### src/rtl/regfile_wb_arbiter.sv
`default_nettype none
// ============================================================================
//  Module   : regfile_wb_arbiter
//  Purpose  : Round-robin arbiter for the register-file write port, with a
//             registered write stage and a busy scoreboard for RAW hazards.
//  Revision : 1.0  initial release
// ============================================================================
module regfile_wb_arbiter #(
    parameter int DATA_WIDTH = 31,
    parameter int ADDR_MSB   = 3,
    parameter int NUM_REQ    = 3
) (
    input  logic                              clk,
    input  logic                              rst,
    input  logic [NUM_REQ-1:0]                req,
    input  logic [NUM_REQ*(ADDR_MSB+1)-1:0]   req_addr,
    input  logic [NUM_REQ*(DATA_WIDTH+1)-1:0] req_data,
    output logic [NUM_REQ-1:0]                gnt,
    output logic [DATA_WIDTH:0]               data_In,
    output logic [ADDR_MSB:0]                 data_InReg,
    output logic                              enable,
    input  logic                              rsv_valid,
    input  logic [ADDR_MSB:0]                 rsv_addr,
    input  logic [ADDR_MSB:0]                 chk_addrA,
    input  logic [ADDR_MSB:0]                 chk_addrB,
    output logic                              hazardA,
    output logic                              hazardB,
    output logic [(2**(ADDR_MSB+1))-1:0]      busy
);

    localparam int c_AW    = ADDR_MSB + 1;
    localparam int c_DW    = DATA_WIDTH + 1;
    localparam int c_NREG  = 2 ** c_AW;
    localparam int c_PTR_W = $clog2(NUM_REQ);
    localparam logic [c_PTR_W:0]   c_NUM  = (c_PTR_W + 1)'(NUM_REQ);
    localparam logic [c_PTR_W-1:0] c_LAST = c_PTR_W'(NUM_REQ - 1);

    logic [c_PTR_W-1:0] r_ptr;
    logic [c_PTR_W-1:0] w_sel;
    logic [c_PTR_W:0]   w_idx;
    logic               w_xfer;
    logic [NUM_REQ-1:0] w_gnt;
    logic [c_AW-1:0]    w_addr;
    logic [c_DW-1:0]    w_data;
    logic [c_NREG-1:0]  r_busy;
    logic [c_NREG-1:0]  w_busy_nxt;
    logic [c_DW-1:0]    r_data;
    logic [c_AW-1:0]    r_addr;
    logic               r_en;

    // Scan ptr, ptr+1, ... with wrap; the first asserted request wins.
    always_comb begin
        w_gnt  = '0;
        w_xfer = 1'b0;
        w_sel  = '0;
        w_idx  = '0;
        for (int k = 0; k < NUM_REQ; k++) begin
            w_idx = {1'b0, r_ptr} + (c_PTR_W + 1)'(k);
            if (w_idx >= c_NUM) w_idx = w_idx - c_NUM;
            if (!w_xfer && req[w_idx[c_PTR_W-1:0]]) begin
                w_xfer = 1'b1;
                w_sel  = w_idx[c_PTR_W-1:0];
            end
        end
        if (rst) w_xfer = 1'b0;
        if (w_xfer) w_gnt[w_sel] = 1'b1;
    end

    assign w_addr = req_addr[w_sel*c_AW +: c_AW];
    assign w_data = req_data[w_sel*c_DW +: c_DW];

    // Reservation is applied after the clear so a newer producer keeps the bit.
    always_comb begin
        w_busy_nxt = r_busy;
        if (w_xfer)    w_busy_nxt[w_addr]   = 1'b0;
        if (rsv_valid) w_busy_nxt[rsv_addr] = 1'b1;
    end

    always_ff @(posedge clk) begin
        if (rst) begin
            r_ptr  <= '0;
            r_busy <= '0;
            r_en   <= 1'b0;
            r_data <= '0;
            r_addr <= '0;
        end else begin
            r_en   <= w_xfer;
            r_busy <= w_busy_nxt;
            if (w_xfer) begin
                r_data <= w_data;
                r_addr <= w_addr;
                r_ptr  <= (w_sel == c_LAST) ? '0 : w_sel + 1'b1;
            end
        end
    end

    assign gnt        = w_gnt;
    assign data_In    = r_data;
    assign data_InReg = r_addr;
    assign enable     = r_en;
    assign busy       = r_busy;
    assign hazardA    = r_busy[chk_addrA];
    assign hazardB    = r_busy[chk_addrB];

endmodule
`default_nettype wire

### config.mk
export PLATFORM = ihp-sg13g2
export DESIGN_NAME = regfile_wb_arbiter
export DESIGN_NICKNAME = d
export VERILOG_FILES = /design/src/rtl/regfile_wb_arbiter.sv
export SDC_FILE = /design/constraint.sdc
export NUM_CORES = 1
export LEC_CHECK = 0
export ABC_AREA = 1
export BUFFER_PORTS_ARGS = -buffer_cell sg13g2_buf_2
export CAP_MARGIN = 40
export CORE_AREA = 20 20 136 139
export CTS_BUF_LIST = sg13g2_buf_2 sg13g2_buf_4 sg13g2_buf_8
export DETAILED_ROUTE_END_ITERATION = 6
export DIE_AREA = 0 0 156 159
export PLACE_DENSITY = 0.78
export SLEW_MARGIN = 10
export SYNTH_ARGS = -nofsm -noshare
export SYNTH_HDL_FRONTEND = slang
export SYNTH_SLANG_ARGS = --single-unit
### constraint.sdc
create_clock -name clk -period 1.85 [get_ports clk]
set_clock_uncertainty 0.1 [all_clocks]
set_input_delay 0.185 -clock clk [delete_from_list [all_inputs] [get_ports clk]]
set_output_delay 0.185 -clock clk [all_outputs]
set_load 0.02 [all_outputs]
# ---- After elaboration in Yosys (flattened, before gate mapping)
# Cells that the tools add are included.
dict set report totals {
  regBits 55
  inputBits 126
}
dict set report classes {
  magnitude_cmp 14
  reduce_logical 7
  addsub 6
  muxes 30
  n_eq_ne 1
  bitwise 3
  n_shift 2
}
# cell count
set op_table {}
lappend op_table {{$shiftx 96x8->32} 1}
lappend op_table {{$mux 16} 2}
lappend op_table {{$lt 4x5->1 const B} 4}
lappend op_table {{$and 16x16->16} 1}
lappend op_table {{$not 16->16} 1}
lappend op_table {{$or 16x16->16} 1}
lappend op_table {{$mux 2} 7}
lappend op_table {{$lt 2x3->1 const B} 4}
lappend op_table {{$mux 1} 12}
lappend op_table {{$shiftx 12x5->4} 1}
lappend op_table {{$bmux 1 s4} 2}
lappend op_table {{$demux 1 s4} 2}
lappend op_table {{$ge 4x1->1 const B} 2}
lappend op_table {{$bmux 1 s2} 3}
lappend op_table {{$ge 3x2->1 const B} 2}
lappend op_table {{$sub 2x2->2 const B} 3}
lappend op_table {{$logic_and 1x1->1} 5}
lappend op_table {{$add 2x1->3 const B} 1}
lappend op_table {{$add 2x2->3 const B} 1}
lappend op_table {{$mux 3} 1}
lappend op_table {{$add 2x1->2 const B} 1}
lappend op_table {{$demux 1 s2} 1}
lappend op_table {{$eq 2x2->1 const B} 1}
lappend op_table {{$ge 2x1->1 const B} 1}
lappend op_table {{other kinds (2)} 3}

# ---- Longest topological paths before layout
# Gate-level depths: netlist of the first run.
dict set report logic_depth {
  depth_word 21
  ltp_mapped 18
  mapped_depth_nobuf 16
}

# ---- Worst setup path after synthesis of the first run
# Ideal clock, no wire load.
dict set report synth_path {
  kind {register to register}
  start {register r_ptr[0]}
  end {register r_ptr[0]}
  t_required_ps 1632
  stages_incl_launch_ff 13
  path_slack_ps 313
  arrival_ps 1318
  cell_sequence {dfrbpq_1 -> inv_2 -> nand2_2 -> nand2_2 -> nor2_1 -> nor2_2 -> a21oi_2 -> nor2b_2 -> buf_8 -> nand2_2 -> buf_1 -> nor2_1 -> a21o_1}
}
dict set report synth_between {
  elab_chain_len 13
  elab_cells_between_ends 31
  cone_classes {add/sub: 6; order compare: 3; eq/ne: 1; mux: 17; reduce/logical: 4}
}
# item line
set synth_rtl {}
lappend synth_rtl {{start, declared} 38} ;# logic [c_PTR_W-1:0] r_ptr;
lappend synth_rtl {{start signal, assigned} 92} ;# r_ptr <= (w_sel == c_LAST) ? '0 : w_sel + 1'b1;
lappend synth_rtl {{branches (longest 13 deep; another with $add 2x1->3)} -}
# Several ways; the timed one is not identified. The select of a mux whose other input is x is not followed.
# A chain may end at the register's enable or synchronous reset.

# ---- Worst setup path after layout of the first run
dict set report layout_path {
  start {register r_ptr[0]}
  end {register r_busy[5], in the netlist busy[5]}
}
dict set report layout_between {
  elab_chain_len 21
  elab_cells_between_ends 39
  cone_classes {add/sub: 5; order compare: 5; shift: 1; mux: 20; bitwise: 3; reduce/logical: 5}
}
# item line
set layout_rtl {}
lappend layout_rtl {{branches (longest 18 deep; another with $lt 4x5->1)} -}
lappend layout_rtl {{$mux 16 *} 75} ;# if (w_xfer) w_busy_nxt[w_addr] = 1'b0;
lappend layout_rtl {{$or 16x16->16 (no line)} -}
lappend layout_rtl {{$mux 16 *} 76} ;# if (rsv_valid) w_busy_nxt[rsv_addr] = 1'b1;
lappend layout_rtl {{end signal, assigned} 88} ;# r_busy <= w_busy_nxt;
lappend layout_rtl {{end, declared} 45} ;# logic [c_NREG-1:0] r_busy;
# Mark *: on every way between the ends. The select of a mux whose other input is x is not followed.

==> results of run 1 <==
## power groups by stage
stage | clock, W | combinational [W] | sequential (W)
final | 0.000430 | 0.00218 | 0.00229
after detailed placement | 0 | 0.00204 | 0.00232
after CTS | 0.000441 | 0.00207 | 0.00229
after global routing | 0.000477 | 0.00237 | 0.00232
after floorplan | 0 | 0.00107 | 0.00250
after global placement | 0 | 0.00200 | 0.00230
## sequential cells by signal, indices dropped and copies added (netlist names)
signal      cells
r_ptr           2
data_In        32
busy           16
enable          1
data_InReg      4
## critical path, cell delays in order, from the launching register on
cell and delay (ps):
dfrbpq_2 220, buf_1 90, nor2_2 50, nand2_1 40, nand2_2 60, nor2_2 100, nand2_2 100, nor3_2 120
nor2b_2 70, buf_2 90, buf_4 80, o21ai_1 110, nor2_2 90, buf_1 80, nor2_2 90, nand2_1 70
nand2_1 50, a21oi_2 60
## per-stage QoR
stage / instances / area, µm²
floorplan: 573 / 6950
global placement: 764 / 8660
detailed placement: 764 / 8660
CTS: 777 / 8830
global route: 789 / 8960
finish: 789 / 8960
## routing by layer
layer / vias to the layer above / global-route usage (%) / share of wire [%]
Metal4: 3 / 0.578 / 4.9
Metal1: 2209 / - / -
Metal2: 1972 / 26.9 / 52
Metal3: 155 / 16.4 / 43
Metal5: - / 0 / 0.059
## layout make-up
class / count / area [µm²] / area share, %
clock buffer: 9 / 131 / 1.46
clock inverter: 1 / 5.44 / 0.0607
inverter: 48 / 274 / 3.06
multi-input combinational: 389 / 3390 / 37.8
sequential: 55 / 2700 / 30.1
tie: 55 / 399 / 4.45
timing repair buffer: 232 / 2070 / 23.1
## kinds of logic after synthesis
kind of cell	Yosys count	synth area share, %
AO/OA/AOI/OAI	117	16.5
XOR/XNOR	1	0.221
buffers and inverters	74	7.63
flip-flops	55	41.1
other	1	0.111
AND/OR/NAND/NOR	271	34.5
## how the worst max path moves through the flow
| stage | startpoint | to | slack [ps] | cells after the start |
|---|---|---|---|---|
| floorplan | r_ptr[0] | r_ptr[0] | 310 | 12 |
| global placement | r_ptr[0] | busy[10] | 150 | 15 |
| detailed placement | r_ptr[0] | busy[0] | -40 | 14 |
| CTS | r_ptr[0] | gnt[0] | 30 | 12 |
| global route | r_ptr[0] | busy[5] | -30 | 17 |
| finish | r_ptr[0] | busy[5] | 50 | 17 |
## cells in the final DEF, fill, tap and decap left out, types with 3 or more instances in the layout
master | netlist | routed
nand4_1 | 8 | 8
nor3_1 | 3 | 3
nand2_1 | 98 | 96
buf_2 | 3 | 190
nand2b_1 | 34 | 34
dfrbpq_1 | 55 | 53
o21ai_1 | 66 | 66
inv_2 | 4 | 4
nand3_1 | 39 | 39
nor2_2 | 12 | 17
a21oi_1 | 47 | 46
nor2b_1 | 4 | 3
nor2b_2 | 4 | 5
nor2_1 | 56 | 51
tiehi | 1 | 55
buf_4 | 0 | 12
nand2_2 | 8 | 10
inv_1 | 43 | 44
buf_1 | 21 | 38
## what timing repair did
action,CTS,global route
setup buffers,3,12
endpoints found under the hold margin,0,0
pin swaps,1,9
endpoints found under the setup margin,12,19
cloned,0,0
gates resized for setup,4,14
==> results_dict.tcl, run 1 <==
set metrics [dict create \
    clk_latency_ps 240 \
    hold_start "req_data[12]" \
    utilization_pct 68.3 \
    r2r-start "r_ptr[0]" \
    maxCapViolations 0 \
    yosys.area.top_type_share_pct 41.1 \
    wl_metal3_um 8730 \
    yosys_register_bits 55 \
    drv_slew 0 \
    cts.clk_slew.worst_paths_ps 50 \
    timing.hold.ws_ps 56.3 \
    core.rowCount 30 \
    drt_wl_total_um 20300 \
    first_pass_iters 5 \
    num_vias 4339 \
    r2r-end "busy[5]" \
    power_switching_w 0.00178 \
    detail-route-antenna-nets 0 \
    drive_above_1_share_pct 31.2 \
    grt.total_usage_pct 10.7 \
    grt_antenna_before_repair 0 \
    cp_max_fo 6 \
    grt_pass1_vias 4221 \
    grt_max_degree 9 \
    ioPinCount 184 \
    post-route-drc-count 0 \
    nets 916 \
    initial_core_util_pct 50.0 \
    yosys_warnings 1 \
    gp_congestion 0.641 \
    wl_metal4_um 989 \
    timing.final.ws_setup_ps 45.7 \
    required_ps 1860 \
    combPwrFrac_pct 44.5 \
    swShare_pct 36.2 \
    hpwlAfterDp_um 17100 \
    synthTopCellsByArea "dfrbpq_1 (41%), nand2_1 (11%), o21ai_1 (9.1%), a21oi_1 (6.5%), nor2_1 (6.2%)" \
    n_tap_cell 0 \
    status "complete, no violations" \
    die_h_um 159 \
    finalCriticalPeriod_ps 1800 \
    slew_headroom_pct 89.8 \
    start_kind "flip-flop" \
    cts-root-buf "buf_4" \
    fmax_mhz 554 \
    clock_power_share_pct 8.8 \
    drt-initial-drc-count 221 \
    wire_per_inst_um 25.8 \
    netlist_instances 519 \
    area_delta_synth_final_pct 36.7 \
    pre_cts_ws_ps -37.1 \
    cts.sink_count 55 \
    worst-r2r-cell-count 17 \
    holdCritPathClass "input port to flip-flop" \
    synthFlopType "dfrbpq_1" \
    finalPower_w 0.00490 \
    drv_fanout 0 \
    hold_end "data_In[12]" \
    endpoint_kind "flip-flop" \
    fin_tns_setup_ps 0 \
    finalSetupViolations 0 \
    peakVddDrop_uv 8740 \
    power_frac_seq_pct 46.8 \
    period_share_pct 97.5 \
    hold_viol_final 0 \
    drt-metal2-wl_um 10600 \
    syn_area_um2 6560 \
    path_class "flip-flop to flip-flop" \
    gr-total-overflow 0 \
    diodes 0 \
    rrSetupSlack_ps 50 \
    whs_path_depth 3 \
    syn_area_per_cell_um2 12.6 \
    worstPathArrival_ps 1820 \
    power-per-cell-area_nw_per_um2 546 \
    numCtsBuffers 9 \
    yosys.cell_types.count 27 \
    ys_seq_area_share_pct 41.1 \
    grt_pass1_wl_um 29600 \
    cts_hold_buffers 0 \
    nFillCells 733 \
    leakagePower_nw 296 \
    cts_tree "built" \
    drt-vias-per-instance 5.50 \
    yosysTopAreaCell "dfrbpq_1" \
    htree_num_levels 3 \
    clock_path_buffers 2 \
    yosysMostFrequentCell "nand2_1" \
    synth_common_cells "nand2_1 (98), o21ai_1 (66), nor2_1 (56), dfrbpq_1 (55), a21oi_1 (47)" \
    die_area_um2 24800 \
    place.port_buffers 183 \
    worstMarginPinSlew_ps 255 \
    die_w_um 156 \
    p_int_w 0.00312 \
    core_area_um2 13100 \
]
(Power assumes the default switching activity.)
==> run 2, diff against run 1 <==
--- a/config.mk
+++ b/config.mk
@@ -8,11 +8,10 @@
 export ABC_AREA = 1
 export BUFFER_PORTS_ARGS = -buffer_cell sg13g2_buf_2
 export CAP_MARGIN = 40
-export CORE_AREA = 20 20 136 139
-export CTS_BUF_LIST = sg13g2_buf_2 sg13g2_buf_4 sg13g2_buf_8
+export CORE_AREA = 20 20 137 140
 export DETAILED_ROUTE_END_ITERATION = 6
-export DIE_AREA = 0 0 156 159
-export PLACE_DENSITY = 0.78
+export DIE_AREA = 0 0 157 160
+export PLACE_DENSITY = 0.77
 export SLEW_MARGIN = 10
 export SYNTH_ARGS = -nofsm -noshare
 export SYNTH_HDL_FRONTEND = slang
==> run 2 against run 1 <==
Effect of this change:
- sequential share of layout area shrank 0.16 points
- global-route usage decreased by 0.25 points
- sequential cell count stayed put
- sequential power barely moved
- via count fell by 1.8%
==> results_dict.tcl, run 2 (synthesis gave the netlist of run 1 again) <==
set metrics [dict create \
    diodes 0 \
    drt-vias-per-instance 5.34 \
    timing.hold.ws_ps 60.6 \
    cts_tree "built" \
    die_area_um2 25100 \
    ioPinCount 184 \
    power-per-cell-area_nw_per_um2 544 \
    start_kind "flip-flop" \
    cts-root-buf "buf_4" \
    drt-initial-drc-count 210 \
    drt_wl_total_um 19400 \
    die_w_um 157 \
    wire_per_inst_um 24.3 \
    most-common-layout-cells "buf_2 (187), nand2_1 (94), o21ai_1 (66)" \
    peakVddDrop_uv 7860 \
    placed_area_um2 8680 \
    area_delta_synth_final_pct 37.4 \
    required_ps 1860 \
    post-route-drc-count 0 \
    drive_above_1_share_pct 30.3 \
    initial_core_util_pct 48.0 \
    crit_chain "xnor2_1 -> nand2_1 -> nand2_1 -> nor2_1 -> nand3_1 -> nand2_2 -> buf_1 -> buf_1 -> a21oi_1 -> o21ai_1 -> o21ai_1" \
    worstMarginPinSlew_ps 257 \
    grt_antenna_before_repair 0 \
    drv_slew 0 \
    critPathTopFamily "simple AND/OR/NAND/NOR gates" \
    holdCritPathClass "input port to flip-flop" \
    gp_congestion 0.639 \
    hpwlAfterDp_um 16500 \
    drv_fanout 0 \
    cts.sink_count 55 \
    worst-path-buf-inv 2 \
    gr-total-overflow 0 \
    num_vias 4260 \
    die_h_um 160 \
    place.port_buffers 183 \
    leakagePower_nw 338 \
    period_share_pct 94.8 \
    core_area_um2 13700 \
    first_pass_iters 4 \
    finalCriticalPeriod_ps 1750 \
    nets 925 \
    finalSetupViolations 0 \
    clk_latency_ps 240 \
    seqCellArea_um2 2700 \
    detail-route-antenna-nets 0 \
    cp_slowest_cell "dfrbpq_2" \
    post-route-cell-area_um2 9010 \
    worstPathArrival_ps 1770 \
    path_class "flip-flop to flip-flop" \
    finalPower_w 0.00490 \
    final_common_cell "buf_2" \
    n_tap_cell 0 \
    fmax_mhz 570 \
    status "complete, no violations" \
    largest_register_ff_count 32 \
    slew_headroom_pct 89.7 \
    endpoint_kind "flip-flop" \
    multi_input_area_um2 3400 \
    grt_max_degree 9 \
    maxCapViolations 0 \
    grt.total_usage_pct 10.4 \
    htree_num_levels 3 \
    core.rowCount 31 \
    clock_path_buffers 2 \
    cts.clk_slew.worst_paths_ps 60 \
    grt_pass1_wl_um 29100 \
    nFillCells 732 \
    cp_max_fo 8 \
    cpPeakStageDelay_ps 240 \
    hold_viol_final 0 \
    grt_pass1_vias 4285 \
    numCtsBuffers 9 \
]
run 2: area by class of cell:
class | instances | area share (%)
repair buffers | 241 | 23.4
inverters | 48 | 3.08
clock inverters | 1 | 0.0604
multi-input cells | 389 | 37.7
tie cells | 55 | 4.43
flip-flops and latches | 55 | 29.9
clock buffers | 9 | 1.45
run 2: path summary, 6_finish.rpt:
check                             startpoint           to  slack (ps)  cells past startpoint
worst min register to register   data_In[26]  data_In[26]         200                      2
worst max register to register      r_ptr[1]  data_In[28]         100                     11
worst min-delay path            req_data[31]  data_In[31]          60                      3
worst max-delay path                r_ptr[1]  data_In[28]         100                     11
run 2: where the power goes:
group          switching (W)  internal, W
clock network       0.000256     0.000182
registers           0.000147      0.00215
logic                0.00137     0.000796
run 2: per-layer routing:
| layer | vias up | wire length [µm] | track usage (%) |
|---|---|---|---|
| Metal5 | - | 34 | 0 |
| Metal3 | 121 | 8880 | 17.2 |
| Metal1 | 2229 | - | - |
| Metal2 | 1908 | 9900 | 25.2 |
| Metal4 | 2 | 590 | 0 |
run 2: worst register-to-register path: stages, from the launching register on:
cell	delay (ps)
dfrbpq_2	240
xnor2_1	160
nand2_1	60
nand2_1	70
nor2_1	100
nand3_1	170
nand2_2	120
buf_1	150
buf_1	200
a21oi_1	120
o21ai_1	70
o21ai_1	70
run 2: repair_timing:
action	4_1_cts	5_1_grt
resized for setup	5	14
endpoints found under the hold margin	1	0
hold buffers	1	0
pin swaps	0	10
setup buffers	5	12
endpoints found under the setup margin	2	27
run 2: per-stage QoR:
step | setup WS (ps) | TNS (ps) | utilization, % | cells
floorplan | 313 | 0 | - | 573
CTS | 7.51 | 0 | 64.9 | 786
finish | 95.6 | 0 | 65.9 | 798
global placement | 138 | 0 | 63.5 | 770
global route | -16.0 | -129 | 65.9 | 798
detailed placement | 42.8 | 0 | 63.5 | 770
==> run 3, diff against run 2 <==
--- a/config.mk
+++ b/config.mk
@@ -11,6 +11,7 @@
 export CORE_AREA = 20 20 137 140
 export DETAILED_ROUTE_END_ITERATION = 6
 export DIE_AREA = 0 0 157 160
+export GPL_TIMING_DRIVEN = 0
 export PLACE_DENSITY = 0.77
 export SLEW_MARGIN = 10
 export SYNTH_ARGS = -nofsm -noshare
==> run 3 against run 2 <==
Effect of this change:
- core utilization is 3.0 points higher
- sequential cell count stayed put
- combinational power is 18% higher
- non-clock buffer count is 13 higher
- critical path depth is 3 higher
- design area is 4.6% higher
- via count is 3.1% higher
- first-iteration DRC count is 14% higher
- critical endpoint is now data_In[20]
- largest cell class unchanged
==> results_dict.tcl, run 3 (synthesis gave the netlist of run 1 again) <==
set metrics [dict create \
    status "complete, no violations" \
    leakagePower_nw 313 \
    die_w_um 157 \
    drv_fanout 0 \
    rsz0062_at_grt "yes" \
    n_tap_cell 0 \
    cts.clk_slew.worst_paths_ps 50 \
    endpoint_kind "flip-flop" \
    grt_pass1_vias 4395 \
    path_common_cell "nor2_2" \
    timing.hold.ws_ps 50.3 \
    finalSetupViolations 0 \
    hold_viol_final 0 \
    post-route-drc-count 0 \
    fmax_mhz 541 \
    core.rowCount 31 \
    nFillCells 756 \
    finalCriticalPeriod_ps 1850 \
    utilization_pct 69.0 \
    core_area_um2 13700 \
    drv_slew 0 \
    drt-initial-drc-count 239 \
    maxCapViolations 0 \
    cp_max_fo 8 \
    nets 938 \
    cts.sink_count 55 \
    cp_slowest_cell "dfrbpq_1" \
    first_pass_iters 4 \
    grt_max_degree 9 \
    cts-root-buf "buf_4" \
    diodes 0 \
    finalPower_w 0.00529 \
    dp.cells 774 \
    final_common_cell "buf_2" \
    worstPathArrival_ps 1860 \
    area_delta_synth_final_pct 43.7 \
    initial_core_util_pct 48.0 \
    cpPeakStageDelay_ps 200 \
    numCtsBuffers 9 \
    gr-total-overflow 0 \
    crit_chain "buf_8 -> inv_8 -> nand2_2 -> nand2_2 -> nor2_1 -> nor2_2 -> inv_2 -> nor2_2 -> nor2_2 -> buf_1 -> buf_1 -> buf_2 -> nand3_1 -> o21ai_1" \
    grt_antenna_before_repair 0 \
    fin_tns_setup_ps 0 \
    required_ps 1860 \
    grt.total_usage_pct 11.0 \
    die_area_um2 25100 \
    drive_above_1_share_pct 35.4 \
    htree_num_levels 3 \
    cts_tree "built" \
    peakVddDrop_uv 7950 \
    slew_headroom_pct 87.5 \
    clock_path_buffers 2 \
    path_class "flip-flop to flip-flop" \
    ioPinCount 184 \
    hpwlAfterDp_um 17100 \
    worst-path-buf-inv 6 \
    place.port_buffers 177 \
    wire_per_inst_um 25.6 \
    power-per-cell-area_nw_per_um2 562 \
    gp_congestion 0.632 \
    period_share_pct 100 \
    drt-vias-per-instance 5.41 \
    worstMarginPinSlew_ps 312 \
    finalNonFillerCells 811 \
    holdCritPathClass "input port to flip-flop" \
    clk_latency_ps 240 \
    grt_pass1_wl_um 30500 \
    start_kind "flip-flop" \
    most-common-layout-cells "buf_2 (184), nand2_1 (72), o21ai_1 (66)" \
    drt_wl_total_um 20800 \
    num_vias 4391 \
    detail-route-antenna-nets 0 \
    die_h_um 160 \
    critPathTopFamily "buffers and inverters" \
    largest_register_ff_count 32 \
]
-- run 3: changes by cell type in the layout (fill, tap and decap cells not counted), sizes merged --
cell / before / now
buf: 249 / 262
-- run 3: path summary, 6_finish.rpt --
| check | startpoint | to | slack [ps] | cells after the start |
|---|---|---|---|---|
| setup reg to reg | r_ptr[1] | data_In[20] | 0.4 | 14 |
| setup / recovery | r_ptr[1] | data_In[20] | 0.4 | 14 |
| hold / removal | rsv_addr[2] | busy[12] | 50 | 3 |
| hold reg to reg | data_In[26] | data_In[26] | 190 | 2 |
-- run 3: layout make-up --
cell class / count / area (µm²) / share of cell area [%]
Multi-Input combinational cell: 389 / 3540 / 37.5
Sequential cell: 55 / 2700 / 28.6
Timing Repair Buffer: 229 / 2150 / 22.8
Tie cell: 55 / 399 / 4.23
Inverter: 48 / 287 / 3.04
Buffer: 25 / 227 / 2.41
Clock buffer: 9 / 131 / 1.39
Clock inverter: 1 / 5.44 / 0.0577
-- run 3: through the flow --
stage | area (µm²) | worst slack, ps
final | 9430 | 0.389
after global routing | 9430 | -116
after CTS | 9050 | -19.9
after detailed placement | 8730 | -233
after global placement | 8560 | 99.0
after floorplan | 6950 | 313
-- run 3: routing by layer --
| layer | global-route usage [%] | up-vias | wire, µm |
|---|---|---|---|
| Metal1 | - | 2260 | - |
| Metal4 | 0.0896 | 0 | 926 |
| Metal5 | 0 | - | 0 |
| Metal3 | 17.5 | 155 | 9210 |
| Metal2 | 27.3 | 1976 | 10600 |
-- run 3: where the power goes --
part	internal, W	switching [W]
sequential	0.00215	0.000139
clock	0.000181	0.000253
combinational	0.00105	0.00153
-- run 3: repair_timing --
action	4_1_cts	5_1_grt
setup buffers	9	18
endpoints found under the setup margin	46	45
resized for setup	21	60
hold buffers	1	0
endpoints found under the hold margin	1	0
pin swaps	7	27
-- run 3: worst min-delay path: cells and delay by family --
kind                   cells  cell delay (ps)
AOI/OAI and AO/OA          1               60
and+or+nand+nor            1               50
buffers and inverters      1               60
